[src/rtl/irq_arbiter_if.sv]
// Bus bundle between the interrupt sources/counter side and irq_arbiter.
// master drives requests, mask writes and the accept/EOI handshake; slave is the arbiter.
interface irq_arbiter_if;
    logic [6:0] src_req;
    logic       mask_wr;
    logic [6:0] mask_data;
    logic [6:0] pend_clr;
    logic       inter_i;
    logic       eoi_i;
    logic [2:0] irq_code;
    logic       busy;
    logic [2:0] act_code;
    logic [6:0] mask_q;
    logic [6:0] pend_q;

    modport master (
        output src_req, mask_wr, mask_data, pend_clr, inter_i, eoi_i,
        input  irq_code, busy, act_code, mask_q, pend_q
    );

    modport slave (
        input  src_req, mask_wr, mask_data, pend_clr, inter_i, eoi_i,
        output irq_code, busy, act_code, mask_q, pend_q
    );
endinterface

[src/rtl/irq_arbiter.sv]
// Interrupt front-end: synchronises 7 request lines, latches edges, masks and priority-encodes them.
// Define IRQ_LEVEL_EN for level-sensitive pending (pend_q follows the synchronised lines).
//
// state   | meaning
// IDLE    | nothing offered; waits for an eligible pending source
// REQ     | irq_code offered to the counter, re-evaluated each cycle until accepted
// SERVICE | one interrupt in service; offers suppressed until eoi_i
module irq_arbiter #(
    parameter int         SYNC_STAGES = 2,
    parameter logic [6:0] MASK_RST    = 7'h7F
) (
    input logic           clk,
    input logic           rst,
    irq_arbiter_if.slave  bus
);

    typedef enum logic [1:0] {
        IDLE    = 2'd0,
        REQ     = 2'd1,
        SERVICE = 2'd2
    } state_t;

    logic [SYNC_STAGES-1:0][6:0] sync_q;
    logic [6:0] prev_q;
    logic [6:0] pend_q, pend_d;
    logic [6:0] mask_q;
    logic [6:0] sync_out;
    logic [6:0] edge_det;
    logic [6:0] elig;
    logic [6:0] accept_clr;
    logic [2:0] win_code;

    state_t     state_q, state_d;
    logic [2:0] irq_code_q, irq_code_d;
    logic [2:0] act_code_q, act_code_d;
    logic       busy_q, busy_d;

    assign sync_out = sync_q[SYNC_STAGES-1];
    assign edge_det = sync_out & ~prev_q;
    assign elig     = pend_q & mask_q;

    always_ff @(posedge clk or posedge rst) begin
        if (rst) begin
            sync_q <= '0;
            prev_q <= '0;
            pend_q <= '0;
            mask_q <= MASK_RST;
        end else begin
            sync_q[0] <= bus.src_req;
            for (int k = 1; k < SYNC_STAGES; k++) begin
                sync_q[k] <= sync_q[k-1];
            end
            prev_q <= sync_out;
            pend_q <= pend_d;
            if (bus.mask_wr) begin
                mask_q <= bus.mask_data;
            end
        end
    end

`ifdef IRQ_LEVEL_EN
    always_comb begin
        pend_d = sync_out;
    end
`else
    // A fresh edge outranks any clear landing in the same cycle.
    always_comb begin
        pend_d = (pend_q & ~bus.pend_clr & ~accept_clr) | edge_det;
    end
`endif

    // Ascending scan so the highest eligible bit is the last one written.
    always_comb begin
        win_code = 3'd0;
        for (int i = 0; i < 7; i++) begin
            if (elig[i]) begin
                win_code = 3'(i + 1);
            end
        end
    end

    always_ff @(posedge clk or posedge rst) begin
        if (rst) begin
            state_q    <= IDLE;
            irq_code_q <= 3'd0;
            act_code_q <= 3'd0;
            busy_q     <= 1'b0;
        end else begin
            state_q    <= state_d;
            irq_code_q <= irq_code_d;
            act_code_q <= act_code_d;
            busy_q     <= busy_d;
        end
    end

    always_comb begin
        state_d    = state_q;
        irq_code_d = irq_code_q;
        act_code_d = act_code_q;
        busy_d     = busy_q;
        accept_clr = 7'd0;
        unique case (state_q)
            IDLE: begin
                irq_code_d = win_code;
                if (win_code != 3'd0) begin
                    state_d = REQ;
                end
            end
            REQ: begin
                if (win_code == 3'd0) begin
                    state_d    = IDLE;
                    irq_code_d = 3'd0;
                end else if (bus.inter_i) begin
                    // The counter accepted what it saw, i.e. the registered offer.
                    state_d    = SERVICE;
                    act_code_d = irq_code_q;
                    irq_code_d = 3'd0;
                    busy_d     = 1'b1;
                    for (int i = 0; i < 7; i++) begin
                        accept_clr[i] = (irq_code_q == 3'(i + 1));
                    end
                end else begin
                    irq_code_d = win_code;
                end
            end
            SERVICE: begin
                irq_code_d = 3'd0;
                if (bus.eoi_i) begin
                    state_d    = IDLE;
                    act_code_d = 3'd0;
                    busy_d     = 1'b0;
                end
            end
            default: begin
                state_d    = IDLE;
                irq_code_d = 3'd0;
                act_code_d = 3'd0;
                busy_d     = 1'b0;
            end
        endcase
    end

    assign bus.irq_code = irq_code_q;
    assign bus.act_code = act_code_q;
    assign bus.busy     = busy_q;
    assign bus.mask_q   = mask_q;
    assign bus.pend_q   = pend_q;

endmodule

[src/flat_wrapper.sv]
// flat-port wrapper written by rule: the top's interface ports become plain ports
module irq_arbiter_flat 
#(
    parameter int         SYNC_STAGES = 2,
    parameter logic [6:0] MASK_RST    = 7'h7F
)
  (clk, rst, bus_src_req, bus_mask_wr, bus_mask_data, bus_pend_clr, bus_inter_i, bus_eoi_i, bus_irq_code, bus_busy, bus_act_code, bus_mask_q, bus_pend_q);
  irq_arbiter_if bus_i ();
  input logic clk;
  input logic rst;
  input wire logic [$bits(bus_i.src_req)-1:0] bus_src_req;
  input wire logic [$bits(bus_i.mask_wr)-1:0] bus_mask_wr;
  input wire logic [$bits(bus_i.mask_data)-1:0] bus_mask_data;
  input wire logic [$bits(bus_i.pend_clr)-1:0] bus_pend_clr;
  input wire logic [$bits(bus_i.inter_i)-1:0] bus_inter_i;
  input wire logic [$bits(bus_i.eoi_i)-1:0] bus_eoi_i;
  output wire logic [$bits(bus_i.irq_code)-1:0] bus_irq_code;
  output wire logic [$bits(bus_i.busy)-1:0] bus_busy;
  output wire logic [$bits(bus_i.act_code)-1:0] bus_act_code;
  output wire logic [$bits(bus_i.mask_q)-1:0] bus_mask_q;
  output wire logic [$bits(bus_i.pend_q)-1:0] bus_pend_q;
  assign bus_i.src_req = bus_src_req;
  assign bus_i.mask_wr = bus_mask_wr;
  assign bus_i.mask_data = bus_mask_data;
  assign bus_i.pend_clr = bus_pend_clr;
  assign bus_i.inter_i = bus_inter_i;
  assign bus_i.eoi_i = bus_eoi_i;
  assign bus_irq_code = bus_i.irq_code;
  assign bus_busy = bus_i.busy;
  assign bus_act_code = bus_i.act_code;
  assign bus_mask_q = bus_i.mask_q;
  assign bus_pend_q = bus_i.pend_q;
  irq_arbiter #(.SYNC_STAGES(SYNC_STAGES), .MASK_RST(MASK_RST)) u_core (.clk(clk), .rst(rst), .bus(bus_i));
endmodule
[config.mk]
export PLATFORM = asap7
export DESIGN_NAME = irq_arbiter_flat
export DESIGN_NICKNAME = d
export VERILOG_FILES = /design/src/rtl/irq_arbiter_if.sv /design/src/rtl/irq_arbiter.sv /design/src/flat_wrapper.sv
export SDC_FILE = /design/constraint.sdc
export NUM_CORES = 1
export LEC_CHECK = 0
export BUFFER_PORTS_ARGS = -buffer_cell BUFx2_ASAP7_75t_R
export CAP_MARGIN = 20
export CELL_PAD_IN_SITES_DETAIL_PLACEMENT = 1
export CELL_PAD_IN_SITES_GLOBAL_PLACEMENT = 1
export CORE_ASPECT_RATIO = 1.4
export CORE_MARGIN = 1
export CORE_UTILIZATION = 30
export CORNER = BC
export DETAILED_ROUTE_END_ITERATION = 6
export HOLD_SLACK_MARGIN = 2.0
export PLACE_DENSITY_LB_ADDON = 0.12
export SLEW_MARGIN = 15
export SYNTH_ARGS = -nofsm -noshare
export SYNTH_HDL_FRONTEND = slang
export SYNTH_SLANG_ARGS = --single-unit
[constraint.sdc]
# times in ps, capacitances in fF
create_clock -name clk -period 200 [get_ports clk]
set_clock_uncertainty 5 [all_clocks]
set_input_delay 10 -clock clk [delete_from_list [all_inputs] [get_ports clk]]
set_output_delay 10 -clock clk [all_outputs]
set_load 1 [all_outputs]
; ---- Word-level counts from Yosys, hierarchy flattened
; Index checks and enable logic that the tools add are counted.
[totals]
mem_count = 0
romBits = 0
ramBits = 0
out_inout_bits = 21
latch_bits = 0
ff_bits = 44
inputBits = 26
[classes]
reduce_logical = 5
order_cmp = 0
muxes = 26
div = 0
shifts = 0
multipliers = 0
bitwise_logic = 9
eq_ne = 14
n_addsub = 0
[ops]
columns = cell, n
row1 = $and 7x7->7, 4
row2 = $mux 3, 9
row3 = $mux 7, 3
row4 = $not 7->7, 3
row5 = $eq 3x3->1 const B, 4
row6 = $mux 2, 6
row7 = $pmux 3 s3, 1
row8 = $or 7x7->7, 1
row9 = $eq 3x2->1 const B, 2
row10 = $ne 2x2->1 const B, 3
row11 = $pmux 2 s3, 1
row12 = $pmux 3 s2, 1
row13 = $mux 1, 4
row14 = $reduce_and 4->1, 1
row15 = $eq 3x1->1 const B, 1
row16 = $logic_not 3->1, 1
row17 = $ne 3x2->1 const B, 1
row18 = $pmux 1 s3, 1
row19 = $reduce_and 3->1, 1
row20 = $reduce_bool 3->1, 1
row21 = $eq 2x1->1 const B, 1
row22 = $eq 2x2->1 const B, 1
row23 = $logic_not 2->1, 1
row24 = $ne 2x1->1 const B, 1
row25 = $not 1->1, 1

; ---- Depth between registers and ports, before layout
; Gate-level depths: netlist of the first run.
[depth]
depth_word = 14
ltp_mapped = 7
depth_no_buf = 6

; ---- Worst setup path before layout of the first run
; No wires, ideal clock.
[synth_timing]
path_type = reg2reg
from = register u_core.pend_q[0] (netlist: u_core.bus.pend_q[0])
to = register u_core.act_code_q[0] (netlist: u_core.bus.act_code[0])
required_time_ps = 179.5
setup_ps = 15.5
path_slack_ps = 6.9
stages_incl_launch_ff = 8
t_arrival_ps = 172.6
path_buffers = 1
path_cell_list = DFFASRHQNx1 > INVx4 > OA211x2 > OA222x2 > NOR3x2 > OR3x1 > BUFx6f > OAI22x1
[synth_between]
elab_chain_len = 11
[synth_lines]
columns = element, line
row1 = from (decl), irq_arbiter.sv:25  ; logic [6:0] pend_q, pend_d;
row2 = from (signal assigned), irq_arbiter.sv:54  ; pend_q <= pend_d;
row3 = $and 7x7->7, irq_arbiter.sv:40  ; assign elig = pend_q & mask_q;
row4 = $mux 1, irq_arbiter.sv:76  ; if (elig[i]) begin
row5 = $mux 2 (2 in series), irq_arbiter.sv:76
row6 = $mux 3 (4 in series), irq_arbiter.sv:76
row7 = $logic_not 3->1, irq_arbiter.sv:110  ; if (win_code == 3'd0) begin
row8 = $ne 2x2->1 (no line), -
row9 = $reduce_and 4->1 (no line), -
row10 = to (signal assigned), irq_arbiter.sv:91  ; act_code_q <= act_code_d;
row11 = to (decl), irq_arbiter.sv:35  ; logic [2:0] act_code_q, act_code_d;
; Every way passes these cells.
; A chain may end at the register's enable or synchronous reset.

; ---- Final worst setup path of the first run
[layout_timing]
from = register u_core.pend_q[4] (netlist: u_core.bus.pend_q[4])
to = register u_core.pend_q[1] (netlist: u_core.bus.pend_q[1])
[layout_between]
elab_chain_len = 10
[layout_lines]
columns = element, line
row1 = $and 7x7->7, irq_arbiter.sv:40
row2 = $mux 3 (3 in series), irq_arbiter.sv:76
row3 = $logic_not 3->1, irq_arbiter.sv:110
row4 = $mux 7, irq_arbiter.sv:110
row5 = $mux 7, irq_arbiter.sv:102  ; unique case (state_q)
row6 = $not 7->7, irq_arbiter.sv:68  ; pend_d = (pend_q & ~bus.pend_clr & ~accept_clr) | edge_det;
row7 = $and 7x7->7, irq_arbiter.sv:68
row8 = $or 7x7->7, irq_arbiter.sv:68
row9 = net u_core.pend_d[1], irq_arbiter.sv:25
; The timed path passes the listed nets, and every way through them passes these cells.

==> results of run 1 <==
## final cells by class
cell class                 instances  area (µm²)
tie                               44        1.92
multi-input combinational         62        6.66
fill                             616        43.5
timing repair buffer             136        10.2
tap                               80        2.33
inverter                          54        2.46
clock buffer                       8       0.831
sequential                        44        16.7
## per-stage QoR
stage                     utilization  area, µm²
final                           0.486       41.1
after global routing            0.486       41.1
after CTS                       0.485       41.0
after detailed placement        0.404       34.1
after global placement          0.404       34.1
after floorplan                     -       27.9
## layout by cell type (no fill, tap or decap), drive strengths merged
master,n
NOR3,1
TIEHI,44
AO21,1
OA31,1
AO32,7
OA222,1
AND2,2
OA211,2
DFFASRHQN,44
AO22,1
OAI21,1
OR2,1
NAND2,11
BUF,144
OR4,5
OR3,10
OAI22,3
OA21,11
INV,54
NOR2,4
## routing by layer
metal  part of all wire  wire length [µm]
M2                 0.35               196
M3                 0.54               305
M4                0.064                36
M5                0.044                25
M6                    0                 0
M7                    0                 0
## synthesized netlist by cell type, drive strengths merged
master | instances | area, µm²
INV | 54 | 2.46
DFFASRHQN | 44 | 16.7
NAND2 | 11 | 1.02
OA21 | 11 | 1.12
OR3 | 10 | 0.875
AO32 | 7 | 0.816
OR4 | 5 | 0.510
NOR2 | 4 | 0.350
OAI22 | 3 | 0.437
AND2 | 2 | 0.175
BUF | 2 | 0.219
OA211 | 2 | 0.233
AO21 | 1 | 0.0875
AO22 | 1 | 0.131
NOR3 | 1 | 0.292
OA222 | 1 | 0.175
OA31 | 1 | 0.219
OAI21 | 1 | 0.117
OR2 | 1 | 0.0875
TIEHI | 1 | 0.0437
## logic make-up (layout without fill, tap and decap cells)
| kind of cell | count (synthesis) | in the layout | synth area share |
|---|---|---|---|
| AOI/OAI and AO/OA | 28 | 28 | 0.128 |
| buffers and inverters | 56 | 198 | 0.103 |
| DFF | 44 | 44 | 0.640 |
| other | 1 | 44 | 0.00168 |
| and+or+nand+nor | 34 | 34 | 0.127 |
## path summary, 6_finish.rpt
kind | from | to | slack (ps) | depth (start not counted)
max reg2reg | u_core.bus.pend_q[4] | u_core.bus.pend_q[1] | 4 | 7
max in group asynchronous | rst | u_core.bus.mask_q[2] | 129 | 7
max | u_core.bus.pend_q[4] | u_core.bus.pend_q[1] | 4 | 7
min in group asynchronous | rst | u_core.bus.mask_q[6] | 16 | 6
min reg2reg | u_core.sync_q[6] | u_core.sync_out[6] | 25 | 1
min | bus_mask_wr | u_core.bus.mask_q[5] | 4 | 3
## registers in the layout, indices dropped and copies added (netlist names)
signal / cells
u_core.prev_q: 7
u_core.bus.pend_q: 7
u_core.bus.act_code: 3
u_core.state_q: 2
u_core.bus.busy: 1
u_core.sync_out: 7
u_core.sync_q: 7
u_core.bus.irq_code: 3
u_core.bus.mask_q: 7
## report_power, final
part	internal, mW	switching (mW)	total, mW	leakage [nW]
Clock	0.0952	0.102	0.197	0.620
Sequential	0.338	0.0445	0.383	5.17
Combinational	0.155	0.142	0.297	11.7
## worst min-delay path: stages
cell and delay [ps]:
BUFx2_ASAP7_75t_R 23, OA21x2_ASAP7_75t_R 20, BUFx2_ASAP7_75t_R 12
## repair_timing
action	4_1_cts	5_1_grt
resized for setup	1	2
setup endpoints to repair	1	5
cloned	0	0
hold buffers	83	0
endpoints found under the hold margin	41	0
pin swaps	0	8
==> impl_results.md, run 1 <==
- Horizontal die dimension: between 9 and 10 µm
- Result of the run: complete, no violations
- IR Drop Worst-Case VDD: 4.59 mV
- Pin count of the biggest net entering global routing: 25
- Number of flip-flops and latches in the synthesized netlist: between 40 and 50
- Final sum of negative setup slack: 0 ps
- Startpoint type of the worst setup path: flop
- Layout Area Growth over Synthesis: 57.7%
- Bufs and invs on worst path: 1
- Vert. Die Dim: around 13 µm
- Hold WC Path Type: in2reg
- Data arrival time of the critical path: about 230 ps
- Number of vias after detailed routing: slightly above 2,000
- Worst hold slack across all endpoints: 3.60 ps
- Unique cell type count in the Yosys netlist: 25
- Count of nets after finishing: between 300 and 400
- Worst-Skew Late Latency: 43 ps
- Mapped Cells: between 150 and 200
- M4 track demand over resource in global routing: 0.0234
- Core Region: between 80 and 90 µm²
- Placed wire-length estimate: 409 µm
- M2 Usage GRT: 0.110
- Die area: 129 µm²
- RePlAce Congestion: between 0.5 and 0.6
- Initial Util: 0.308
- Post-synthesis area per instance: 0.160 µm²
- Wire length of the first global-routing pass: ~950 µm
- Number of CTS-inserted buffers: 5
- Placed cell count: 337
- Count of endpoints failing hold in the final timing report: 0
- Number of warnings reported in the yosys synthesis log: 1
- Min setup slack post-route: around 3.7 ps
- Overall power consumption: 0.877 mW
- First DRT Iteration DRCs: 15
- CP max-delay cell: DFFASRHQNx1_ASAP7_75t_R
- Count of boundary I/O pins: 47
- Finish-stage setup viols: 0
- PD cells: 21,300 mW/mm²
- Iteration count of the initial detailed-routing pass: 3
- Buffers on Ports: between 40 and 50
- Clock H-tree levels: 2
- Portion of the post-synthesis area used by sequential elements: 0.640
- Clock transition at path regs: 19 ps
- Count of standard-cell rows: 40
- Pin slew with the least headroom to its limit: approximately 44 ps
- Routed wire length per instance: ~1.3 µm
- Max-slew violation count: 0
- Drt total wl: 564 µm
- Vias in the first global route: around 2,100
- CP max stage delay: between 50 and 60 ps
- Share of the clock period used by the worst path after layout: 0.981
- Number of violations of the max-capacitance limit: 0
- Total inserted antenna cells: 0
- Post-CTS setup buffers: 0
- CTS Sinks: between 40 and 50
- Cell breakdown of the critical path: NOR2x1, AO21x1, OA222x2, NOR3x2, BUFx6f, OR3x1, AO32x1
- Leakage Power: around 18 nW
- DRC Markers: 0
- CTS Root Cell: BUFx4_ASAP7_75t_R
- Total global-route track usage: 0.0594
- Category of the most critical setup path: reg2reg
- Gr busiest metal: M3
- Ratio of cells with drive above 1 in the final layout: 0.486
- Post-synthesis instance area: roughly 26 µm²
- M3 usage: 0.130
- Maximum achievable frequency: ~5100 MHz
- Count of antenna-violating nets left after detailed routing: 0
- Worst-case headroom to the max-slew limit: 0.862
- Crit-path leading delay family: compound AO/OA/AOI/OAI gates
- TritonCTS clock tree: built
- Data required, critical path: between 200 and 250 ps
- Crit. End Element: flop
- Gr ovfl total: 0
- Worst slack after detailed placement: roughly 2.4 ps
- Tmin final: between 150 and 200 ps
- Ratio of routed vias to standard cells: approximately 4.7
- Critical path fanouts, max: 6
- Maximum clock insertion buffer count: 2
- Post-layout instance count excluding filler cells: roughly 430
- Unrepaired setup endpoints after global routing: true
(Power assumes the default switching activity.)
==> run 2, diff against run 1 <==
- CTS_BUF_LIST: not set -> BUFx8_ASAP7_75t_R
==> run 2 against run 1 <==
Against the previous run:
- hold slack worse by 1.8 ps
- routed wire length down 1.8%
- sequential share of layout area up 0.42 points
- fmax down 0.17%
- final area down 1.0%
- sequential cell count unchanged
- core utilization down 0.50 points
- clock power up 25%
- via count about the same
- largest cell class unchanged
==> impl_results.md, run 2 (synthesis gave the netlist of run 1 again) <==
- Maximum achievable frequency: 5090 MHz (was 5100 MHz)
- CP max stage delay: 49 ps (was 50 ps)
- Count of nets after finishing: 363 (was 373)
- Maximum clock insertion buffer count: 2 (unchanged)
- Clock H-tree levels: 2 (unchanged)
- Number of vias after detailed routing: 2,016 (was 2,017)
- Most frequent cells in the layout: BUFx2_ASAP7_75t_R (119), INVx1_ASAP7_75t_R (52), DFFASRHQNx1_ASAP7_75t_R (44), TIEHIx1_ASAP7_75t_R (44), OA21x2_ASAP7_75t_R (11) (was BUFx2_ASAP7_75t_R (131), INVx1_ASAP7_75t_R (50), DFFASRHQNx1_ASAP7_75t_R (44), TIEHIx1_ASAP7_75t_R (44), OA21x2_ASAP7_75t_R (11))
- Power Internal: 0.629 mW (was 0.588 mW)
- Core Region: 84.6 µm² (unchanged)
- Iteration count of the initial detailed-routing pass: 3 (unchanged)
- Post-placement cell area: 34.1 µm² (unchanged)
- Count of endpoints failing hold in the final timing report: 0 (unchanged)
- Clock transition at path regs: 12 ps (was 19 ps)
- IR Drop Worst-Case VDD: 6.30 mV (was 4.59 mV)
- Data arrival time of the critical path: 225 ps (was 229 ps)
- Data required, critical path: 228 ps (was 233 ps)
- Pin count of the biggest net entering global routing: 25 (unchanged)
- First DRT Iteration DRCs: 26 (was 15)
- Endpoint, Worst Hold: u_core.state_q[1] (was u_core.bus.mask_q[5])
- Slack of the worst reg-to-reg path: 3 ps (was 4 ps)
- Number of violations of the max-capacitance limit: 0 (unchanged)
- Bufs and invs on worst path: 1 (unchanged)
- Tmin final: 197 ps (was 196 ps)
- DRC Markers: 0 (unchanged)
- Layout Area Growth over Synthesis: 56.1% (was 57.7%)
- Sequential group share of total power: 0.417 (was 0.436)
- Post-route core utilization: 0.481 (was 0.486)
- Critical path fanouts, max: 6 (unchanged)
- Ratio of routed vias to standard cells: 4.82 (was 4.71)
- Total inserted antenna cells: 0 (unchanged)
- M2 WL: 193 µm (was 196 µm)
- Unrepaired setup endpoints after global routing: true (unchanged)
- Post-CTS setup buffers: 0 (unchanged)
- Number of CTS-inserted buffers: 5 (unchanged)
- Wire length of the first global-routing pass: 933 µm (was 954 µm)
- Finish-stage setup viols: 0 (unchanged)
- Worst-case headroom to the max-slew limit: 0.805 (was 0.862)
- Die area: 129 µm² (unchanged)
- Hold path startpoint: bus_inter_i (was bus_mask_wr)
- Crit-path leading delay family: compound AO/OA/AOI/OAI gates (unchanged)
- Count of antenna-violating nets left after detailed routing: 0 (unchanged)
- Most frequent standard cell in the layout excluding fill and tap cells: BUFx2_ASAP7_75t_R (unchanged)
- Switching Fraction: 0.318 (was 0.329)
- Placed cell count: 337 (unchanged)
- Gr ovfl total: 0 (unchanged)
- Result of the run: complete, no violations (unchanged)
- Hold WC Path Type: in2reg (unchanged)
- Total global-route track usage: 0.0584 (was 0.0594)
- Ratio of cells with drive above 1 in the final layout: 0.464 (was 0.486)
- CP max-delay cell: DFFASRHQNx1_ASAP7_75t_R (unchanged)
- Worst hold slack across all endpoints: 1.85 ps (was 3.60 ps)
- Reg-to-reg critical path startpoint: u_core.bus.pend_q[4] (unchanged)
- Vert. Die Dim: 13.0 µm (unchanged)
- Switching power total: 0.294 mW (was 0.289 mW)
- Count of standard-cell rows: 40 (unchanged)
- Initial Util: 0.308 (unchanged)
- Pin slew with the least headroom to its limit: 62.5 ps (was 44.3 ps)
- Crit. End Element: flop (unchanged)
- Worst-Skew Late Latency: 37 ps (was 43 ps)
- Routed wire length on M3: 299 µm (was 305 µm)
- Part of the total power dissipated in the clock network: 0.267 (was 0.225)
- M4 wire length: 35 µm (was 36 µm)
- CTS Sinks: 44 (unchanged)
- Max-slew violation count: 0 (unchanged)
- Drt total wl: 554 µm (was 564 µm)
- Final instance area: 40.7 µm² (was 41.1 µm²)
- CTS Root Cell: BUFx8_ASAP7_75t_R (was BUFx4_ASAP7_75t_R)
- Horizontal die dimension: 9.88 µm (unchanged)
- Category of the most critical setup path: reg2reg (unchanged)
- Worst hold path stage count: 4 (was 3)
- PD cells: 22,700 mW/mm² (was 21,300 mW/mm²)
- Number of cells traversed by the worst register-to-register path: 7 (unchanged)
- RePlAce Congestion: 0.543 (unchanged)
- Vias in the first global route: 2,083 (was 2,128)
- Count of boundary I/O pins: 47 (unchanged)
- Routed wire length per instance: 1.33 µm (was 1.32 µm)
- Cell breakdown of the critical path: NOR2x1, AO21x1, OA222x2, NOR3x2, BUFx6f, OR4x1, AO32x1 (was NOR2x1, AO21x1, OA222x2, NOR3x2, BUFx6f, OR3x1, AO32x1)
- Share of the clock period used by the worst path after layout: 0.983 (was 0.981)
- Startpoint type of the worst setup path: flop (unchanged)
- Worst r2r dst: u_core.bus.pend_q[4] (was u_core.bus.pend_q[1])
- TritonCTS clock tree: built (unchanged)
- Post-layout instance count excluding filler cells: 418 (was 428)
- Buffers on Ports: 46 (unchanged)
- Leakage Power: 17.3 nW (was 17.5 nW)
- Relative contribution of combinational cells to total power: 0.316 (was 0.339)
- Placed wire-length estimate: 409 µm (unchanged)
[run 2: area by class of cell]
class | count | area [µm²]
Tap cell | 80 | 2.33
Sequential cell | 44 | 16.7
Clock inverter | 2 | 0.0875
Fill cell | 610 | 43.9
Inverter | 54 | 2.46
Multi-Input combinational cell | 62 | 6.66
Tie cell | 44 | 1.92
Timing Repair Buffer | 126 | 9.46
Clock buffer | 6 | 1.05
[run 2: how the worst max path moves through the flow]
stage / startpoint / end / slack, ps / cells after the start
6_report: u_core.bus.pend_q[4] / u_core.bus.pend_q[4] / 3 / 7
5_1_grt: u_core.bus.pend_q[4] / u_core.bus.pend_q[4] / -2 / 7
4_1_cts: u_core.bus.pend_q[4] / u_core.state_q[1] / 0.7 / 6
3_5_place_dp: u_core.bus.pend_q[4] / u_core.bus.pend_q[3] / 2 / 7
3_3_place_gp: u_core.bus.pend_q[4] / u_core.bus.pend_q[3] / 5 / 7
2_1_floorplan: u_core.bus.pend_q[0] / u_core.bus.act_code[0] / 7 / 7
[run 2: per-layer routing]
metal | global-route usage | share of wire
M5 | 0.0267 | 0.047
M3 | 0.127 | 0.54
M7 | 0 | 0
M4 | 0.0240 | 0.063
M2 | 0.108 | 0.35
M6 | 0 | 0
[run 2: repair_timing]
| item | 4_1_cts | 5_1_grt |
|---|---|---|
| endpoints found under the setup margin | 0 | 8 |
| resized for setup | 0 | 3 |
| hold endpoints to repair | 29 | 0 |
| hold buffers | 73 | 0 |
[run 2: worst reg2reg max path: stages, from the launching register on]
cell and delay (ps):
DFFASRHQNx1_ASAP7_75t_R 49, NOR2x1_ASAP7_75t_R 16, AO21x1_ASAP7_75t_R 14, OA222x2_ASAP7_75t_R 30
NOR3x2_ASAP7_75t_R 16, BUFx6f_ASAP7_75t_R 17, OR4x1_ASAP7_75t_R 24, AO32x1_ASAP7_75t_R 23
[run 2: power groups by stage]
stage	registers (mW)	clock network (mW)	logic (mW)
floorplan	0.385	0	0.188
global placement	0.391	0	0.259
detailed placement	0.391	0	0.260
CTS	0.385	0.251	0.293
global route	0.389	0.260	0.310
finish	0.384	0.246	0.292
[run 2: metrics by stage]
step / power [mW] / setup TNS [ps] / setup WS, ps
floorplan: 0.572 / 0 / 6.85
global placement: 0.650 / 0 / 4.91
detailed placement: 0.651 / 0 / 2.38
CTS: 0.929 / 0 / 0.658
global route: 0.958 / -1.78 / -1.75
finish: 0.922 / 0 / 3.40
==> run 3, diff against run 2 <==
- BUFFER_PORTS_ARGS: -buffer_cell BUFx2_ASAP7_75t_R -> -buffer_cell BUFx4_ASAP7_75t_R
- CORE_UTILIZATION: 30 -> 45
==> run 3 against run 2 <==
Against the previous run:
- the flow now finishes with violations (setup timing)
- first-iteration DRC count is 3.8% lower
- combinational power up 11%
- global-route usage grew 5.2 points
- critical path type unchanged
- total power rose by 4.9%
- critical endpoint is now u_core.bus.pend_q[0]
- clock power rose by 4%
- routed wire length increased by 39%
- die area down 28%
- count of clock-buffer cells in the layout is the same
- final area is 1.0% lower
- worst setup slack worse by 4.4 ps
- hold slack improved by 0.95 ps
- highest routed layer unchanged
==> impl_results.md, run 3 (synthesis gave the netlist of run 1 again) <==
- Result of the run: complete, but fails checks (was complete, no violations)
- Failing checks: setup timing
- Maximum clock insertion buffer count: 2 (unchanged)
- First DRT Iteration DRCs: 25 (was 26)
- Max-slew violation count: 0 (unchanged)
- Initial Util: 0.459 (was 0.308)
- Sequential cell area: 16.7 µm² (unchanged)
- Total inserted antenna cells: 0 (unchanged)
- Data required, critical path: 227 ps (was 228 ps)
- Placed wire-length estimate: 439 µm (was 409 µm)
- Area used by multi-input combinational logic: 6.66 µm² (unchanged)
- Ratio of routed vias to standard cells: 5.55 (was 4.82)
- Hold WC Path Type: in2reg (unchanged)
- Reg-to-reg critical path startpoint: u_core.bus.pend_q[4] (unchanged)
- Wire length of the first global-routing pass: 1.19 mm (was 933 µm)
- Pin slew with the least headroom to its limit: 119 ps (was 62.5 ps)
- Finish-stage setup viols: 1 (was 0)
- Data arrival time of the critical path: 228 ps (was 225 ps)
- Die area: 92.7 µm² (was 129 µm²)
- Leakage Power: 18.0 nW (was 17.3 nW)
- Maximum achievable frequency: 4980 MHz (was 5090 MHz)
- Critical path fanouts, max: 7 (was 6)
- First element of the critical path: u_core.bus.pend_q[4] (unchanged)
- Worst-case headroom to the max-slew limit: 0.627 (was 0.805)
- RePlAce Congestion: 0.536 (was 0.543)
- Number of CTS-inserted buffers: 5 (unchanged)
- Number of vias after detailed routing: 2,144 (was 2,016)
- Post-route core utilization: 0.709 (was 0.481)
- PD cells: 24,000 mW/mm² (was 22,700 mW/mm²)
- Count of antenna-violating nets left after detailed routing: 0 (unchanged)
- Count of standard-cell rows: 33 (was 40)
- Core Region: 56.8 µm² (was 84.6 µm²)
- Routed wire length per instance: 1.99 µm (was 1.33 µm)
- Clock transition at path regs: 14 ps (was 12 ps)
- Crit. End Element: flop (unchanged)
- Share of the clock period used by the worst path after layout: 1.00 (was 0.983)
- Min setup slack post-route: -0.974 ps (was 3.40 ps)
- Category of the most critical setup path: reg2reg (unchanged)
- Gr ovfl total: 0 (unchanged)
- Worst Setup EP: u_core.bus.pend_q[0] (was u_core.bus.pend_q[4])
- Count of boundary I/O pins: 47 (unchanged)
- Startpoint type of the worst setup path: flop (unchanged)
- Slack of the worst reg-to-reg path: -1 ps (was 3 ps)
- Count of endpoints failing hold in the final timing report: 0 (unchanged)
- Total global-route track usage: 0.110 (was 0.0584)
- DRC Markers: 0 (unchanged)
- Ratio of cells with drive above 1 in the final layout: 0.438 (was 0.464)
- Layout Area Growth over Synthesis: 54.5% (was 56.1%)
- Worst-Skew Late Latency: 37 ps (about the same)
- IR Drop Worst-Case VDD: 5.13 mV (was 6.30 mV)
- Number of cells traversed by the worst register-to-register path: 7 (unchanged)
- Iteration count of the initial detailed-routing pass: 3 (unchanged)
- Fillcell total: 458 (was 610)
- Drt total wl: 769 µm (was 554 µm)
- Most frequent standard cell in the layout excluding fill and tap cells: BUFx2_ASAP7_75t_R (unchanged)
- Unrepaired setup endpoints after global routing: true (unchanged)
- Vert. Die Dim: 11.0 µm (was 13.0 µm)
- Pin count of the biggest net entering global routing: 17 (was 25)
- Horizontal die dimension: 8.43 µm (was 9.88 µm)
- Vias in the first global route: 2,211 (was 2,083)
- Buffers on Ports: 46 (unchanged)
- CTS Sinks: 44 (unchanged)
- Clock H-tree levels: 2 (unchanged)
- Most frequent cells in the layout: BUFx2_ASAP7_75t_R (52), INVx1_ASAP7_75t_R (51), BUFx4_ASAP7_75t_R (46) (was BUFx2_ASAP7_75t_R (119), INVx1_ASAP7_75t_R (52), DFFASRHQNx1_ASAP7_75t_R (44), TIEHIx1_ASAP7_75t_R (44), OA21x2_ASAP7_75t_R (11))
- Overall power consumption: 0.968 mW (was 0.922 mW)
- TritonCTS clock tree: built (unchanged)
- Worst r2r dst: u_core.bus.pend_q[0] (was u_core.bus.pend_q[4])
- Count of nets after finishing: 345 (was 363)
- CTS Root Cell: BUFx8_ASAP7_75t_R (unchanged)
- Number of violations of the max-capacitance limit: 0 (unchanged)
- Tmin final: 201 ps (was 197 ps)
## run 3: cell count changes in the layout (fill, tap and decap cells not counted)
cell                change
INVx1_ASAP7_75t_R       -1
BUFx6f_ASAP7_75t_R      -2
BUFx4_ASAP7_75t_R      +46
BUFx2_ASAP7_75t_R      -67
INVx4_ASAP7_75t_R       +1
BUFx3_ASAP7_75t_R       +5
## run 3: how the worst min path moves through the flow
| stage | cells past startpoint | from | end | slack [ps] |
|---|---|---|---|---|
| detailed placement | 1 | bus_src_req[6] | u_core.sync_q[6] | 11 |
| global route | 4 | bus_pend_clr[6] | u_core.bus.pend_q[6] | 3 |
| finish | 4 | bus_pend_clr[6] | u_core.bus.pend_q[6] | 3 |
| global placement | 1 | bus_src_req[3] | u_core.sync_q[3] | 11 |
| floorplan | 0 | bus_src_req[0] | u_core.sync_q[0] | -5 |
| CTS | 4 | bus_pend_clr[1] | u_core.bus.pend_q[1] | 2 |
## run 3: final cells by class
type	count	share of cell area
Inverter	54	0.0612
Clock inverter	2	0.00326
Sequential cell	44	0.414
Multi-Input combinational cell	62	0.166
Timing Repair Buffer	108	0.234
Clock buffer	6	0.0261
Tie cell	44	0.0478
Tap cell	66	0.0478
## run 3: timing repair
action / 4_1_cts / 5_1_grt
endpoints found under the hold margin: 28 / 0
hold buffers: 52 / 0
setup endpoints to repair: 2 / 11
pin swaps: 0 / 2
resized for setup: 0 / 3
setup buffers: 1 / 2
## run 3: per-layer routing
layer  track usage  vias up  wire length [µm]
M4          0.0359       36                66
M3           0.263      138               447
M1               -      771                 -
M7               0        -                 0
M5          0.0388        0                29
M6               0        0                 0
M2           0.193     1199               226
## run 3: power by group
| group | switching (mW) | internal, mW |
|---|---|---|
| Sequential | 0.0476 | 0.339 |
| Combinational | 0.149 | 0.175 |
| Clock | 0.117 | 0.140 |
## run 3: stage by stage
stage	cell area [µm²]	instances	worst slack, ps	hold slack [ps]	setup TNS (ps)
6_report	40.3	386	-0.974	2.80	-0.974
5_1_grt	40.3	386	-3.41	2.93	-6.76
4_1_cts	40.0	384	0.614	2.43	0
3_5_place_dp	34.9	323	3.67	11.3	0
3_3_place_gp	34.9	323	5.93	11.2	0
2_1_floorplan	27.9	206	6.85	-4.97	0
## run 3: critical path, stage by stage (launching register included)
cell and delay (ps):
DFFASRHQNx1_ASAP7_75t_R 48, NOR2x1_ASAP7_75t_R 16, AO21x1_ASAP7_75t_R 14, OA222x2_ASAP7_75t_R 31, NOR3x2_ASAP7_75t_R 12, BUFx6f_ASAP7_75t_R 18, OR4x1_ASAP7_75t_R 26, AO32x1_ASAP7_75t_R 24
